$ cat config.mk
export PLATFORM = asap7
export DESIGN_NAME = gradient_update_sched_flat
export DESIGN_NICKNAME = d
export VERILOG_FILES = /design/src/rtl/gradient_update_sched_pkg.sv /design/src/rtl/gradient_update_sched_if.sv /design/src/rtl/gradient_update_sched_alu.sv /design/src/rtl/gradient_update_sched.sv /design/src/flat_wrapper.sv
export SDC_FILE = /design/constraint.sdc
export NUM_CORES = 1
export LEC_CHECK = 0
export BUFFER_PORTS_ARGS = -buffer_cell BUFx4_ASAP7_75t_R
export CAP_MARGIN = 40
export CORE_ASPECT_RATIO = 1.1
export CORE_UTILIZATION = 35
export CORNER = TC
export DETAILED_ROUTE_END_ITERATION = 16
export PLACE_DENSITY_LB_ADDON = 0.15
export SLEW_MARGIN = 25
export SYNTH_ARGS = -nofsm -noshare
export SYNTH_HDL_FRONTEND = slang
export SYNTH_HIERARCHICAL = 1
export SYNTH_MINIMUM_KEEP_SIZE = 0
export SYNTH_SLANG_ARGS = --single-unit
export TNS_END_PERCENT = 100
$ cat constraint.sdc
# times in ps, capacitances in fF
create_clock -name clk -period 1775 [get_ports clk]
set_clock_uncertainty 5 [all_clocks]
set_input_delay 0 -clock clk [delete_from_list [all_inputs] [get_ports clk]]
set_output_delay 0 -clock clk [all_outputs]
set_load 10 [all_outputs]
$ cat src/rtl/gradient_update_sched_pkg.sv
`default_nettype none
// ============================================================================
//  Module      : gradient_pkg
//  Description : Shared constants, state encoding and helpers for the
//                gradient update sequencer.
//  Revision    : 1.0 - initial release
// ============================================================================
package gradient_pkg;

    // Default Q-format of the parameter store.
    localparam int Q_FIXED_BITS = 8;
    localparam int Q_FRAC_BITS  = 8;
    localparam int Q_NUM_WEIGHTS = 16;

    localparam int Q_W = Q_FIXED_BITS + Q_FRAC_BITS;
    localparam logic [Q_W-1:0] Q_MAX = {1'b0, {(Q_W-1){1'b1}}};
    localparam logic [Q_W-1:0] Q_MIN = {1'b1, {(Q_W-1){1'b0}}};
    localparam int ROUND_HALF = 1 << (Q_FRAC_BITS - 1);

    // Sequencer state encoding.
    localparam logic [2:0] ST_IDLE  = 3'd0;
    localparam logic [2:0] ST_READ  = 3'd1;
    localparam logic [2:0] ST_CALC  = 3'd2;
    localparam logic [2:0] ST_WRITE = 3'd3;
    localparam logic [2:0] ST_DONE  = 3'd4;

    typedef enum logic [2:0] {
        IDLE  = ST_IDLE,
        READ  = ST_READ,
        CALC  = ST_CALC,
        WRITE = ST_WRITE,
        DONE  = ST_DONE
    } state_t;

    // Index width; a single-entry store still gets a 1-bit address.
    function automatic int addr_width(input int n);
        return (n > 1) ? $clog2(n) : 1;
    endfunction

endpackage
`default_nettype wire

$ cat src/rtl/gradient_update_sched_if.sv
`default_nettype none
// ============================================================================
//  Module      : gradient_update_sched_if
//  Description : Control and storage bus of the gradient update sequencer.
//                slave = sequencer side, master = control/storage side.
//  Revision    : 1.0 - initial release
// ============================================================================
interface gradient_update_sched_if #(
    parameter int W      = 16,
    parameter int ADDR_W = 4
);
    logic              start;
    logic              abort;
    logic [W-1:0]      lr;
    logic              rd_en;
    logic [ADDR_W-1:0] addr;
    logic [W-1:0]      rd_grad;
    logic [W-1:0]      rd_weight;
    logic              wr_en;
    logic [W-1:0]      wr_weight;
    logic              grad_clr;
    logic              busy;
    logic              done;

    modport master (
        output start, abort, lr, rd_grad, rd_weight,
        input  rd_en, addr, wr_en, wr_weight, grad_clr, busy, done
    );

    modport slave (
        input  start, abort, lr, rd_grad, rd_weight,
        output rd_en, addr, wr_en, wr_weight, grad_clr, busy, done
    );
endinterface
`default_nettype wire

$ cat src/rtl/gradient_update_sched_alu.sv
`default_nettype none
// ============================================================================
//  Module      : sgd_update_alu
//  Description : Combinational SGD step w_new = sat(w - round(lr*g)) in
//                signed Q-format.
//  Revision    : 1.0 - initial release
// ============================================================================
module sgd_update_alu #(
    parameter int W = 16,
    parameter int F = 8
) (
    input  wire logic [W-1:0] i_lr,
    input  wire logic [W-1:0] i_grad,
    input  wire logic [W-1:0] i_weight,
    output logic      [W-1:0] o_weight
);
    // One extra bit over the full product so the rounding add never wraps.
    localparam logic [2*W:0] c_round = {{(2*W){1'b0}}, 1'b1} << (F - 1);

    logic [2*W:0]        w_lr_x;
    logic [2*W:0]        w_grad_x;
    logic [2*W:0]        w_prod;
    logic [2*W:0]        w_rounded;
    logic signed [2*W:0] w_shifted;
    logic                w_delta_fits;
    logic [W:0]          w_delta;
    logic [W+1:0]        w_diff;
    logic                w_diff_fits;

    // Multiply, round half up, clamp delta to W+1 bits, subtract, clamp to W.
    always_comb begin
        w_lr_x    = {{(W+1){i_lr[W-1]}}, i_lr};
        w_grad_x  = {{(W+1){i_grad[W-1]}}, i_grad};
        w_prod    = w_lr_x * w_grad_x;
        w_rounded = w_prod + c_round;
        w_shifted = $signed(w_rounded) >>> F;

        w_delta_fits = (&w_shifted[2*W:W]) | ~(|w_shifted[2*W:W]);
        if (w_delta_fits)
            w_delta = w_shifted[W:0];
        else if (w_shifted[2*W])
            w_delta = {1'b1, {W{1'b0}}};
        else
            w_delta = {1'b0, {W{1'b1}}};

        w_diff = {{2{i_weight[W-1]}}, i_weight} - {w_delta[W], w_delta};

        w_diff_fits = (&w_diff[W+1:W-1]) | ~(|w_diff[W+1:W-1]);
        if (w_diff_fits)
            o_weight = w_diff[W-1:0];
        else if (w_diff[W+1])
            o_weight = {1'b1, {(W-1){1'b0}}};
        else
            o_weight = {1'b0, {(W-1){1'b1}}};
    end

endmodule
`default_nettype wire

$ cat src/rtl/gradient_update_sched.sv
`default_nettype none
// ============================================================================
//  Module      : gradient_update_sched
//  Description : Walks the parameter store once per start, applying one SGD
//                step per entry (READ -> CALC -> WRITE) and clearing each
//                gradient as its weight is written back.
//  Revision    : 1.0 - initial release
// ============================================================================
module gradient_update_sched
    import gradient_pkg::*;
#(
    parameter int FIXED_BITS      = Q_FIXED_BITS,
    parameter int FRACTIONAL_BITS = Q_FRAC_BITS,
    parameter int NUM_WEIGHTS     = Q_NUM_WEIGHTS,
    parameter int ADDR_W          = addr_width(NUM_WEIGHTS)
) (
    input  wire logic              clk,
    input  wire logic              rst,
    gradient_update_sched_if.slave bus
);
    localparam int W = FIXED_BITS + FRACTIONAL_BITS;
    localparam logic [ADDR_W-1:0] c_last_addr = ADDR_W'(NUM_WEIGHTS - 1);

    state_t            state_q, state_d;
    logic [ADDR_W-1:0] addr_q, addr_d;
    logic [W-1:0]      lr_q, lr_d;
    logic [W-1:0]      wr_weight_q, wr_weight_d;
    logic              rd_en_q, rd_en_d;
    logic              wr_en_q, wr_en_d;
    logic              busy_q, busy_d;
    logic              done_q, done_d;
    logic [W-1:0]      w_alu_weight;

    sgd_update_alu #(
        .W (W),
        .F (FRACTIONAL_BITS)
    ) u_alu (
        .i_lr     (lr_q),
        .i_grad   (bus.rd_grad),
        .i_weight (bus.rd_weight),
        .o_weight (w_alu_weight)
    );

    // Next-state, index and latched operands; strobes decode the next state
    // so that every output leaves a flop.
    always_comb begin
        state_d     = state_q;
        addr_d      = addr_q;
        lr_d        = lr_q;
        wr_weight_d = wr_weight_q;

        case (state_q)
            IDLE: begin
                if (bus.start) begin
                    lr_d    = bus.lr;
                    addr_d  = '0;
                    state_d = READ;
                end
            end
            READ:  state_d = CALC;
            CALC: begin
                wr_weight_d = w_alu_weight;
                state_d     = WRITE;
            end
            WRITE: begin
                if (addr_q == c_last_addr) begin
                    state_d = DONE;
                end else begin
                    addr_d  = addr_q + ADDR_W'(1);
                    state_d = READ;
                end
            end
            DONE: begin
                addr_d  = '0;
                state_d = IDLE;
            end
            default: begin
                addr_d  = '0;
                state_d = IDLE;
            end
        endcase

        // Abort overrides the walk; the current cycle's strobes are already
        // registered so they still complete.
        if (bus.abort && (state_q != IDLE)) begin
            state_d = IDLE;
            addr_d  = '0;
        end

        rd_en_d = (state_d == READ);
        wr_en_d = (state_d == WRITE);
        busy_d  = (state_d != IDLE);
        done_d  = (state_d == DONE);
    end

    // Sequencer state, index, operands and registered strobes.
    always_ff @(posedge clk) begin
        if (rst) begin
            state_q     <= IDLE;
            addr_q      <= '0;
            lr_q        <= '0;
            wr_weight_q <= '0;
            rd_en_q     <= 1'b0;
            wr_en_q     <= 1'b0;
            busy_q      <= 1'b0;
            done_q      <= 1'b0;
        end else begin
            state_q     <= state_d;
            addr_q      <= addr_d;
            lr_q        <= lr_d;
            wr_weight_q <= wr_weight_d;
            rd_en_q     <= rd_en_d;
            wr_en_q     <= wr_en_d;
            busy_q      <= busy_d;
            done_q      <= done_d;
        end
    end

    assign bus.rd_en     = rd_en_q;
    assign bus.addr      = addr_q;
    assign bus.wr_en     = wr_en_q;
    assign bus.wr_weight = wr_weight_q;
    assign bus.grad_clr  = wr_en_q;
    assign bus.busy      = busy_q;
    assign bus.done      = done_q;

endmodule
`default_nettype wire

$ cat src/flat_wrapper.sv
// flat-port wrapper written by rule: the top's interface ports become plain ports
module gradient_update_sched_flat import gradient_pkg::*;
#(
    parameter int FIXED_BITS      = Q_FIXED_BITS,
    parameter int FRACTIONAL_BITS = Q_FRAC_BITS,
    parameter int NUM_WEIGHTS     = Q_NUM_WEIGHTS,
    parameter int ADDR_W          = addr_width(NUM_WEIGHTS)
)
  (clk, rst, bus_start, bus_abort, bus_lr, bus_rd_grad, bus_rd_weight, bus_rd_en, bus_addr, bus_wr_en, bus_wr_weight, bus_grad_clr, bus_busy, bus_done);
  gradient_update_sched_if #(.W(((8) + (8))), .ADDR_W(ADDR_W)) bus_i ();
  input  wire logic clk;
  input  wire logic rst;
  input wire logic [$bits(bus_i.start)-1:0] bus_start;
  input wire logic [$bits(bus_i.abort)-1:0] bus_abort;
  input wire logic [$bits(bus_i.lr)-1:0] bus_lr;
  input wire logic [$bits(bus_i.rd_grad)-1:0] bus_rd_grad;
  input wire logic [$bits(bus_i.rd_weight)-1:0] bus_rd_weight;
  output wire logic [$bits(bus_i.rd_en)-1:0] bus_rd_en;
  output wire logic [$bits(bus_i.addr)-1:0] bus_addr;
  output wire logic [$bits(bus_i.wr_en)-1:0] bus_wr_en;
  output wire logic [$bits(bus_i.wr_weight)-1:0] bus_wr_weight;
  output wire logic [$bits(bus_i.grad_clr)-1:0] bus_grad_clr;
  output wire logic [$bits(bus_i.busy)-1:0] bus_busy;
  output wire logic [$bits(bus_i.done)-1:0] bus_done;
  assign bus_i.start = bus_start;
  assign bus_i.abort = bus_abort;
  assign bus_i.lr = bus_lr;
  assign bus_i.rd_grad = bus_rd_grad;
  assign bus_i.rd_weight = bus_rd_weight;
  assign bus_rd_en = bus_i.rd_en;
  assign bus_addr = bus_i.addr;
  assign bus_wr_en = bus_i.wr_en;
  assign bus_wr_weight = bus_i.wr_weight;
  assign bus_grad_clr = bus_i.grad_clr;
  assign bus_busy = bus_i.busy;
  assign bus_done = bus_i.done;
  gradient_update_sched #(.FIXED_BITS(FIXED_BITS), .FRACTIONAL_BITS(FRACTIONAL_BITS), .NUM_WEIGHTS(NUM_WEIGHTS), .ADDR_W(ADDR_W)) u_core (.clk(clk), .rst(rst), .bus(bus_i));
endmodule
==> flow_summary.json, run 1 <==
{
  "result_of_the_run": "complete, no violations",
  "grt-ovfl-total": 0,
  "least_margin_pin_slew_ps": 213.3,
  "placement.setup.worst_slack_ps": 189.3,
  "drcViolationCount": 0,
  "finalCriticalPeriod_ps": 1586,
  "rsz0062_at_grt": "false",
  "row_count": 94,
  "synth.yosys.warnings": 34,
  "drt-wirelength-per-cell_um": 2.194,
  "synthesis.instances": 1887,
  "worst_path_largest_cell_delay_ps": 99,
  "ff2ff_setup_slack_ps": 189,
  "whs_endpoint": "u_core/bus.addr[0]",
  "clkSlewWorstSetupHoldPaths_ps": 21,
  "first_iter_violations": 348,
  "ant_nets": 0,
  "fp.dieH_um": 27.52,
  "dr_total_vias": 14411,
  "post_route_cells_drive_above_1_share": 0.4068,
  "fin_nets": 2193,
  "postSynth.asyncResetShare": 0,
  "portBuffers": 76,
  "grt_pass1_wl_um": 7419,
  "hold_violations": 0,
  "cts_made_buffers": 5,
  "routed_wirelength_um": 4603,
  "cts.sinks": 42,
  "first_global_vias": 14206,
  "critical_path.endpoint_type": "register",
  "floorplan.die_area_sq_um": 693.3,
  "drt-vias-per-instance": 6.869,
  "crit_path_top_delay_cell": "FAx1_ASAP7_75t_R",
  "syn_nets": 2171,
  "worstPathArrival_ps": 1618,
  "clkLatencyLatePin_ps": 51,
  "detailedPlacementHpwl_um": 3848,
  "yosys.cell_types.count": 48,
  "rr_endpoint": "u_core/bus.wr_weight[6]",
  "post-synth-top-area-cell": "FAx1_ASAP7_75t_R",
  "initial_core_util": 0.3524,
  "ys_ff_latch": 42,
  "crit_required_ps": 1807,
  "timing.hold.worst_path_depth": 4,
  "yosysMostFrequentCell": "INVx1_ASAP7_75t_R",
  "yosys_most_used_dff": "DFFHQNx1_ASAP7_75t_R",
  "seq_area_frac_synth": 0.05911,
  "synth.avg_cell_area_sq_um": 0.1098,
  "floorplan.io_pins": 77,
  "fillerInstances": 3064,
  "place.gp.congestion": 0.5815,
  "post-route-period-util": 0.8935,
  "synth_top_area_share": 0.2286,
  "report.final.setup_viol": 0,
  "final_max_slew_viol_count": 0,
  "fmax_mhz": 630.5,
  "critical_path_class": "reg2reg",
  "grt_start_max_net_pins": 33,
  "max_slew_margin": 0.3335,
  "grt_util_all_layers": 0.08104,
  "worst_hold_startpoint": "bus_abort",
  "hp-class": "in2reg",
  "worst_r2r_path_depth": 38,
  "clock_tree_from_tritoncts": "built",
  "critPathLaunchType": "register",
  "postLayoutSetupSlackWorst_ps": 189.1,
  "mappedNetlistArea_sq_um": 207.2,
  "synthTopCellsByCount": "435 x INVx1_ASAP7_75t_R, 247 x AND2x2_ASAP7_75t_R, 232 x FAx1_ASAP7_75t_R, 125 x XNOR2x2_ASAP7_75t_R, 88 x NAND2x1_ASAP7_75t_R",
  "area_delta_synth_final_pct": 4.651,
  "timing.max_cap.violations": 0,
  "standard_cell_core_area_sq_um": 588.0,
  "worst_r2r_startpoint": "u_core/lr_q[1]",
  "maximum_fanout_encountered_on_the_critical_timing_path": 23,
  "max_h_tree_level": 2,
  "die-width_um": 25.20,
  "clk_path_buf_depth": 2,
  "antenna-diode-count": 0,
  "postCtsResizedCells": 0,
  "main_area_contributors_after_synthesis": "FAx1_ASAP7_75t_R 23%, AND2x2_ASAP7_75t_R 10%, XNOR2x2_ASAP7_75t_R 9.7%",
  "dr.pass1.iters": 4,
  "finalSetupTns_ps": 0,
  "clock_tree.root_cell": "BUFx8_ASAP7_75t_R"
}
[logic make-up after synthesis]
logic type | synth area share
buf+inv | 0.1327
simple gates | 0.2535
xor+xnor | 0.1412
compound gates | 0.1501
flops | 0.05911
fa+ha+maj | 0.2634
[routing by layer]
| metal | track usage | routed length (um) | up-vias |
|---|---|---|---|
| M1 | - | - | 5349 |
| M2 | 0.1947 | 1920 | 8537 |
| M3 | 0.1810 | 2448 | 482 |
| M4 | 0.008257 | 190 | 43 |
| M5 | 0.004210 | 42 | 0 |
| M6 | 0 | 0 | 0 |
| M7 | 0 | 0 | - |
[critical path: cells and delay by family, from the launching register on]
family,cells,cell delay [ps]
AND/OR/NAND/NOR,10,462
adder cells (fa/ha/maj),7,360
AO/OA/AOI/OAI,12,356
buffers and inverters,6,199
XOR/XNOR,3,116
flip-flops,1,57
[state kept, by name, summed over array words and instances, names as in the netlist]
| signal | cells |
|---|---|
| u_core/bus.wr_weight | 16 |
| u_core/lr_q | 16 |
| u_core/bus.grad_clr | 1 |
| u_core/bus.rd_en | 1 |
| u_core/bus.busy | 1 |
| u_core/state_q | 3 |
| u_core/bus.addr | 4 |
[area by class of cell]
type	instances	area, sq um	area share
multi-input combinational	1312	167.4	0.7722
clock inverter	1	0.3208	0.001479
tap	188	5.482	0.02528
sequential	42	12.25	0.05649
timing repair buffer	110	10.35	0.04774
clock buffer	7	1.750	0.008069
inverter	438	19.23	0.08870
[cell usage in the layout, fill, tap and decap left out, types with 4 or more instances in the layout]
cell type and instances:
INVx1_ASAP7_75t_R 435, AND2x2_ASAP7_75t_R 247, FAx1_ASAP7_75t_R 232, XNOR2x2_ASAP7_75t_R 125, NAND2x1_ASAP7_75t_R 88, BUFx4_ASAP7_75t_R 76
AO21x1_ASAP7_75t_R 70, NOR2x1_ASAP7_75t_R 58, OA211x2_ASAP7_75t_R 57, MAJx2_ASAP7_75t_R 55, AND3x1_ASAP7_75t_R 53, XOR2x2_ASAP7_75t_R 53
OA21x2_ASAP7_75t_R 46, DFFHQNx1_ASAP7_75t_R 42, OR2x2_ASAP7_75t_R 36, OR3x1_ASAP7_75t_R 35, BUFx2_ASAP7_75t_R 30, AOI21x1_ASAP7_75t_R 21
AND4x1_ASAP7_75t_R 16, OAI21x1_ASAP7_75t_R 15, OR4x1_ASAP7_75t_R 14, NOR3x1_ASAP7_75t_R 10, AO21x2_ASAP7_75t_R 10, AOI211x1_ASAP7_75t_R 9
NAND3x1_ASAP7_75t_R 8, AO211x2_ASAP7_75t_R 6, BUFx8_ASAP7_75t_R 5, OR5x1_ASAP7_75t_R 5, AO221x1_ASAP7_75t_R 5, XNOR2x1_ASAP7_75t_R 4
OA22x2_ASAP7_75t_R 4, OA31x2_ASAP7_75t_R 4
[per-stage QoR]
step | std cells | hold slack, ps | cell area, sq um | utilization
final | 2098 | 1.215 | 216.8 | 0.3688
after global routing | 2098 | 0.7883 | 216.8 | 0.3688
after CTS | 2094 | 0.09016 | 216.5 | 0.3683
after detailed placement | 2060 | 24.32 | 212.6 | 0.3615
after global placement | 2059 | 24.73 | 212.4 | 0.3613
after floorplan | 1887 | -5.449 | 207.2 | -
[worst max path at each step]
| stage | from | to | slack (ps) | depth (start not counted) |
|---|---|---|---|---|
| final | u_core/lr_q[1] | u_core/bus.wr_weight[6] | 189 | 38 |
| after detailed placement | u_core/lr_q[1] | u_core/bus.wr_weight[5] | 189 | 38 |
| after global placement | u_core/lr_q[1] | u_core/bus.wr_weight[6] | 205 | 38 |
| after global routing | u_core/lr_q[1] | u_core/bus.wr_weight[6] | 119 | 38 |
| after floorplan | u_core/lr_q[1] | u_core/bus.wr_weight[10] | 326 | 44 |
| after CTS | u_core/lr_q[1] | u_core/bus.wr_weight[6] | 191 | 38 |
[what timing repair did]
item                      CTS  global route
hold buffers               26             4
hold endpoints to repair   21             4
setup buffers               0             0
Power of run 1 is left out: the tool's default activity adds up to more than one toggle a clock period on the data nets, which glitch-free logic cannot reach.
==> run 2: changes to the inputs <==
--- a/config.mk
+++ b/config.mk
@@ -5,7 +5,7 @@
 export SDC_FILE = /design/constraint.sdc
 export NUM_CORES = 1
 export LEC_CHECK = 0
-export BUFFER_PORTS_ARGS = -buffer_cell BUFx4_ASAP7_75t_R
+export BUFFER_PORTS_ARGS = -buffer_cell BUFx2_ASAP7_75t_R
 export CAP_MARGIN = 40
 export CORE_ASPECT_RATIO = 1.1
 export CORE_UTILIZATION = 35
==> constraint.sdc (replaced) <==
# times in ps, capacitances in fF
create_clock -name clk -period 1990 [get_ports clk]
set_clock_uncertainty 5 [all_clocks]
set_input_delay 0 -clock clk [delete_from_list [all_inputs] [get_ports clk]]
set_output_delay 0 -clock clk [all_outputs]
set_load 10 [all_outputs]
==> flow_summary.json, run 2 (same netlist as run 1, synthesis figures left out) <==
{
  "fp.dieH_um": 27.52,
  "row_count": 94,
  "cts_setup_buffers": 0,
  "area_taken_by_multi_input_logic_gates_sq_um": 167.4,
  "clock_tree_from_tritoncts": "built",
  "worst_hold_startpoint": "bus_lr[7]",
  "maximum_fanout_encountered_on_the_critical_timing_path": 23,
  "sequential_cell_area_sq_um": 12.25,
  "antenna-diode-count": 0,
  "crit_path_top_delay_cell": "FAx1_ASAP7_75t_R",
  "rsz0062_at_grt": "false",
  "critical_path.endpoint_type": "register",
  "ff2ff_setup_slack_ps": 411,
  "post_route_cells_drive_above_1_share": 0.4096,
  "routed_wirelength_um": 4629,
  "finalSetupTns_ps": 0,
  "least_margin_pin_slew_ps": 210.1,
  "grt-ovfl-total": 0,
  "drcViolationCount": 0,
  "floorplan.die_area_sq_um": 693.3,
  "max_h_tree_level": 2,
  "result_of_the_run": "complete, no violations",
  "report.final.setup_viol": 0,
  "layout.cells.most_common": "INVx1_ASAP7_75t_R",
  "post-route-period-util": 0.7935,
  "crit_required_ps": 2022,
  "standard_cell_core_area_sq_um": 588.0,
  "final_max_slew_viol_count": 0,
  "critical_path_class": "reg2reg",
  "clkLatencyLatePin_ps": 51,
  "dr_total_vias": 14496,
  "initial_core_util": 0.3524,
  "grt_util_all_layers": 0.08144,
  "fillerInstances": 3085,
  "place.gp.congestion": 0.5758,
  "drt-vias-per-instance": 6.880,
  "hold_violations": 0,
  "first_iter_violations": 398,
  "first_global_vias": 14304,
  "ant_nets": 0,
  "fmax_mhz": 633.3,
  "timing.hold.worst_path_depth": 4,
  "clkSlewWorstSetupHoldPaths_ps": 19,
  "timing.max_cap.violations": 0,
  "whs_endpoint": "u_core/lr_q[7]",
  "fin_nets": 2202,
  "layout.cells.most_common_list": "435 x INVx1_ASAP7_75t_R, 247 x AND2x2_ASAP7_75t_R, 232 x FAx1_ASAP7_75t_R",
  "floorplan.io_pins": 77,
  "critPathLaunchType": "register",
  "postCtsResizedCells": 0,
  "worst_path_largest_cell_delay_ps": 96,
  "grt_start_max_net_pins": 33,
  "worst_r2r_startpoint": "u_core/lr_q[1]",
  "detailedPlacementHpwl_um": 3865,
  "drt-wirelength-per-cell_um": 2.197,
  "dr.pass1.iters": 4,
  "area_delta_synth_final_pct": 3.511,
  "cts.sinks": 42,
  "finalCriticalPeriod_ps": 1579,
  "hp-class": "in2reg",
  "max_slew_margin": 0.3434,
  "die-width_um": 25.20,
  "startpoint": "u_core/lr_q[1]",
  "clock_tree.root_cell": "BUFx8_ASAP7_75t_R",
  "rr_endpoint": "u_core/bus.wr_weight[6]",
  "worst_r2r_path_depth": 38,
  "portBuffers": 76,
  "cts_made_buffers": 5,
  "clk_path_buf_depth": 2,
  "grt_pass1_wl_um": 7437,
  "worstPathArrival_ps": 1611
}
## run 2: repair_timing
action	CTS	global route
hold buffers	39	0
endpoints found under the hold margin	24	0
endpoints found under the setup margin	0	0
## run 2: worst max-delay path, delay by kind of cell, from the launching register on
kind | cells | cell delay, ps
AND/OR/NAND/NOR | 10 | 461
buffers and inverters | 6 | 198
flip-flops | 1 | 56
adder cells (fa/ha/maj) | 7 | 358
AO/OA/AOI/OAI | 12 | 354
XOR/XNOR | 3 | 116
## run 2: final cells by class
| class | count | area share |
|---|---|---|
| well taps | 188 | 0.02556 |
| flip-flops and latches | 42 | 0.05711 |
| clock buffers | 6 | 0.005031 |
| repair buffers | 119 | 0.04100 |
| inverters | 438 | 0.08967 |
| clock inverters | 2 | 0.0008838 |
| multi-input cells | 1312 | 0.7807 |
## run 2: worst max path at each step
stage,to,slack [ps],cells past startpoint
floorplan,u_core/bus.wr_weight[10],541,44
global placement,u_core/bus.wr_weight[6],418,38
detailed placement,u_core/bus.wr_weight[6],407,38
CTS,u_core/bus.wr_weight[6],408,38
global route,u_core/bus.wr_weight[6],340,38
finish,u_core/bus.wr_weight[6],411,38
## run 2: layer usage
layer  vias up  share of wire  GRT usage  routed length (um)
M1        5366              -          -                   -
M6           0              0          0                   0
M3         483           0.53     0.1797                2453
M4          47          0.041   0.008146                 192
M5           0         0.0099   0.005536                  46
M7           -              0          0                   0
M2        8600           0.42     0.1973                1937
## run 2: metrics by stage
step	hold WS, ps	cells	cell area [sq um]	util	worst slack (ps)
6_report	10.31	2107	214.5	0.3648	410.9
5_1_grt	7.414	2107	214.5	0.3648	340.3
4_1_cts	8.728	2106	214.3	0.3645	408.3
3_5_place_dp	22.57	2059	210.2	0.3575	407.5
3_3_place_gp	23.22	2059	210.2	0.3575	417.7
2_1_floorplan	-5.449	1887	207.2	-	540.7
Power of run 2 is left out for the same reason.
==> run 3: changes to the inputs <==
--- a/config.mk
+++ b/config.mk
@@ -5,6 +5,7 @@
 export SDC_FILE = /design/constraint.sdc
 export NUM_CORES = 1
 export LEC_CHECK = 0
+export ABC_AREA = 1
 export BUFFER_PORTS_ARGS = -buffer_cell BUFx2_ASAP7_75t_R
 export CAP_MARGIN = 40
 export CORE_ASPECT_RATIO = 1.1
==> constraint.sdc (replaced) <==
# times in ps, capacitances in fF
create_clock -name clk -period 1300 [get_ports clk]
set_clock_uncertainty 5 [all_clocks]
set_input_delay 0 -clock clk [delete_from_list [all_inputs] [get_ports clk]]
set_output_delay 0 -clock clk [all_outputs]
set_load 10 [all_outputs]
==> flow_summary.json, run 3 <==
{
  "result_of_the_run": "complete, no violations",
  "yosys.cell_types.count": 40,
  "maximum_fanout_encountered_on_the_critical_timing_path": 15,
  "detailedPlacementHpwl_um": 3800,
  "dr.pass1.iters": 3,
  "antenna-diode-count": 0,
  "mappedNetlistArea_sq_um": 206.2,
  "critical_path.endpoint_type": "register",
  "floorplan.die_area_sq_um": 690.3,
  "initial_core_util": 0.3553,
  "critical_path.most_common_cell": "FAx1_ASAP7_75t_R",
  "first_iter_violations": 244,
  "grt-ovfl-total": 0,
  "placement.setup.worst_slack_ps": -61.64,
  "max_h_tree_level": 2,
  "dpl-instance-area_sq_um": 217.4,
  "floorplan.io_pins": 77,
  "cts.sinks": 42,
  "layout.cells.most_common": "INVx1_ASAP7_75t_R",
  "ys_ff_latch": 42,
  "post-route-period-util": 0.9696,
  "post_route_cells_drive_above_1_share": 0.3362,
  "worstPathArrival_ps": 1292,
  "crit_path_top_delay_cell": "FAx1_ASAP7_75t_R",
  "seq_area_frac_synth": 0.05940,
  "clkLatencyLatePin_ps": 51,
  "fp.dieH_um": 27.46,
  "drt-vias-per-instance": 6.085,
  "drcViolationCount": 0,
  "max_slew_margin": 0.3605,
  "main_area_contributors_after_synthesis": "FAx1_ASAP7_75t_R 23%, XOR2x2_ASAP7_75t_R 11%, INVx1_ASAP7_75t_R 10%",
  "synthesis.instances": 1937,
  "finalCriticalPeriod_ps": 1260,
  "grt_start_max_net_pins": 34,
  "crit_required_ps": 1332,
  "postLayoutSetupSlackWorst_ps": 39.58,
  "grt_pass1_wl_um": 7044,
  "least_margin_pin_slew_ps": 204.6,
  "worst_path_largest_cell_delay_ps": 66,
  "fmax_mhz": 793.4,
  "dr_total_vias": 13984,
  "area_delta_synth_final_pct": 10.57,
  "final_instance_count_without_filler_cells": 2298,
  "drt-wirelength-per-cell_um": 1.820,
  "first_global_vias": 14143,
  "rsz0062_at_grt": "true",
  "fin_nets": 2395,
  "placed_cells": 2195,
  "row_count": 93,
  "clock_tree.root_cell": "BUFx8_ASAP7_75t_R",
  "standard_cell_core_area_sq_um": 580.3,
  "hold_ws_ps": 1.296,
  "timing.max_cap.violations": 0,
  "synthTopCellsByCount": "490 x INVx1_ASAP7_75t_R, 235 x AND2x2_ASAP7_75t_R, 232 x FAx1_ASAP7_75t_R, 153 x NOR2x1_ASAP7_75t_R, 140 x NAND2x1_ASAP7_75t_R",
  "synth.avg_cell_area_sq_um": 0.1064,
  "clkSlewWorstSetupHoldPaths_ps": 21,
  "fillerInstances": 3179,
  "post-synth-top-area-cell": "FAx1_ASAP7_75t_R",
  "clk_path_buf_depth": 2,
  "postLayoutCellArea_sq_um": 228.0,
  "routed_wirelength_um": 4183,
  "clock_tree_from_tritoncts": "built",
  "hold_violations": 0,
  "final_max_slew_viol_count": 0,
  "postSynth.asyncResetShare": 0,
  "synth.yosys.warnings": 34,
  "critPathLaunchType": "register",
  "synth_top_area_share": 0.2297,
  "ant_nets": 0,
  "cts_made_buffers": 5,
  "syn_nets": 2221,
  "die-width_um": 25.14,
  "yosysMostFrequentCell": "INVx1_ASAP7_75t_R",
  "critical_path_class": "reg2reg",
  "hp-class": "in2reg",
  "layout.cells.most_common_list": "482 x INVx1_ASAP7_75t_R, 232 x FAx1_ASAP7_75t_R, 230 x AND2x2_ASAP7_75t_R",
  "place.gp.congestion": 0.5585,
  "yosys_most_used_dff": "DFFHQNx1_ASAP7_75t_R",
  "report.final.setup_viol": 0,
  "grt_util_all_layers": 0.07640,
  "portBuffers": 76
}
==> run 3: final cells by class <==
class                           instances  area, sq um  area share
Clock buffer                            6        1.312    0.005756
Clock inverter                          2       0.2187   0.0009593
Inverter                              498        22.07     0.09682
Multi-Input combinational cell       1320        166.3      0.7296
Sequential cell                        42        12.25     0.05372
Tap cell                              186        5.424     0.02379
Timing Repair Buffer                  244        20.38     0.08940
==> run 3: kinds of logic after synthesis <==
family	synth area share
buffers and inverters	0.1387
flip-flops	0.05940
XOR/XNOR	0.1223
adder cells (fa/ha/maj)	0.2309
AO/OA/AOI/OAI	0.1831
AND/OR/NAND/NOR	0.2655
==> run 3: routing by layer <==
layer	wire length [um]	global-route usage
M7	0	0
M6	0	0
M5	52	0.006587
M4	155	0.007830
M3	2211	0.1648
M2	1763	0.1883
==> run 3: final timing paths <==
| kind | cells after the start | end | slack, ps | startpoint |
|---|---|---|---|---|
| min reg2reg | 1 | u_core/lr_q[8] | 47 | u_core/lr_q[8] |
| max | 48 | u_core/bus.wr_weight[1] | 40 | u_core/lr_q[3] |
| max reg2reg | 48 | u_core/bus.wr_weight[1] | 40 | u_core/lr_q[3] |
| min | 5 | u_core/lr_q[12] | 1 | bus_lr[12] |
==> run 3: stage by stage <==
stage               utilization  setup TNS [ps]
detailed placement       0.3745          -879.8
global route             0.3929          -289.5
finish                   0.3929               0
CTS                      0.3859               0
floorplan                     -           -1564
global placement         0.3745          -799.0
==> run 3: what timing repair did <==
action                                  in CTS  in global routing
gates resized for setup                      6                 29
gates cloned                                 0                  0
setup buffers                               15                 34
hold endpoints to repair                    22                  0
hold buffers                                46                  0
pin swaps                                   12                 52
endpoints found under the setup margin      15                 15
==> run 3: worst max-delay path, delay by kind of cell, from the launching register on <==
kind                       cells  cell delay, ps
DFF                            1              60
adders and majority gates      6             263
AOI/OAI and AO/OA             15             334
buffers and inverters         11             233
xor gates and xnor gates       3             104
and+or+nand+nor               13             234
Power of run 3 is left out for the same reason.
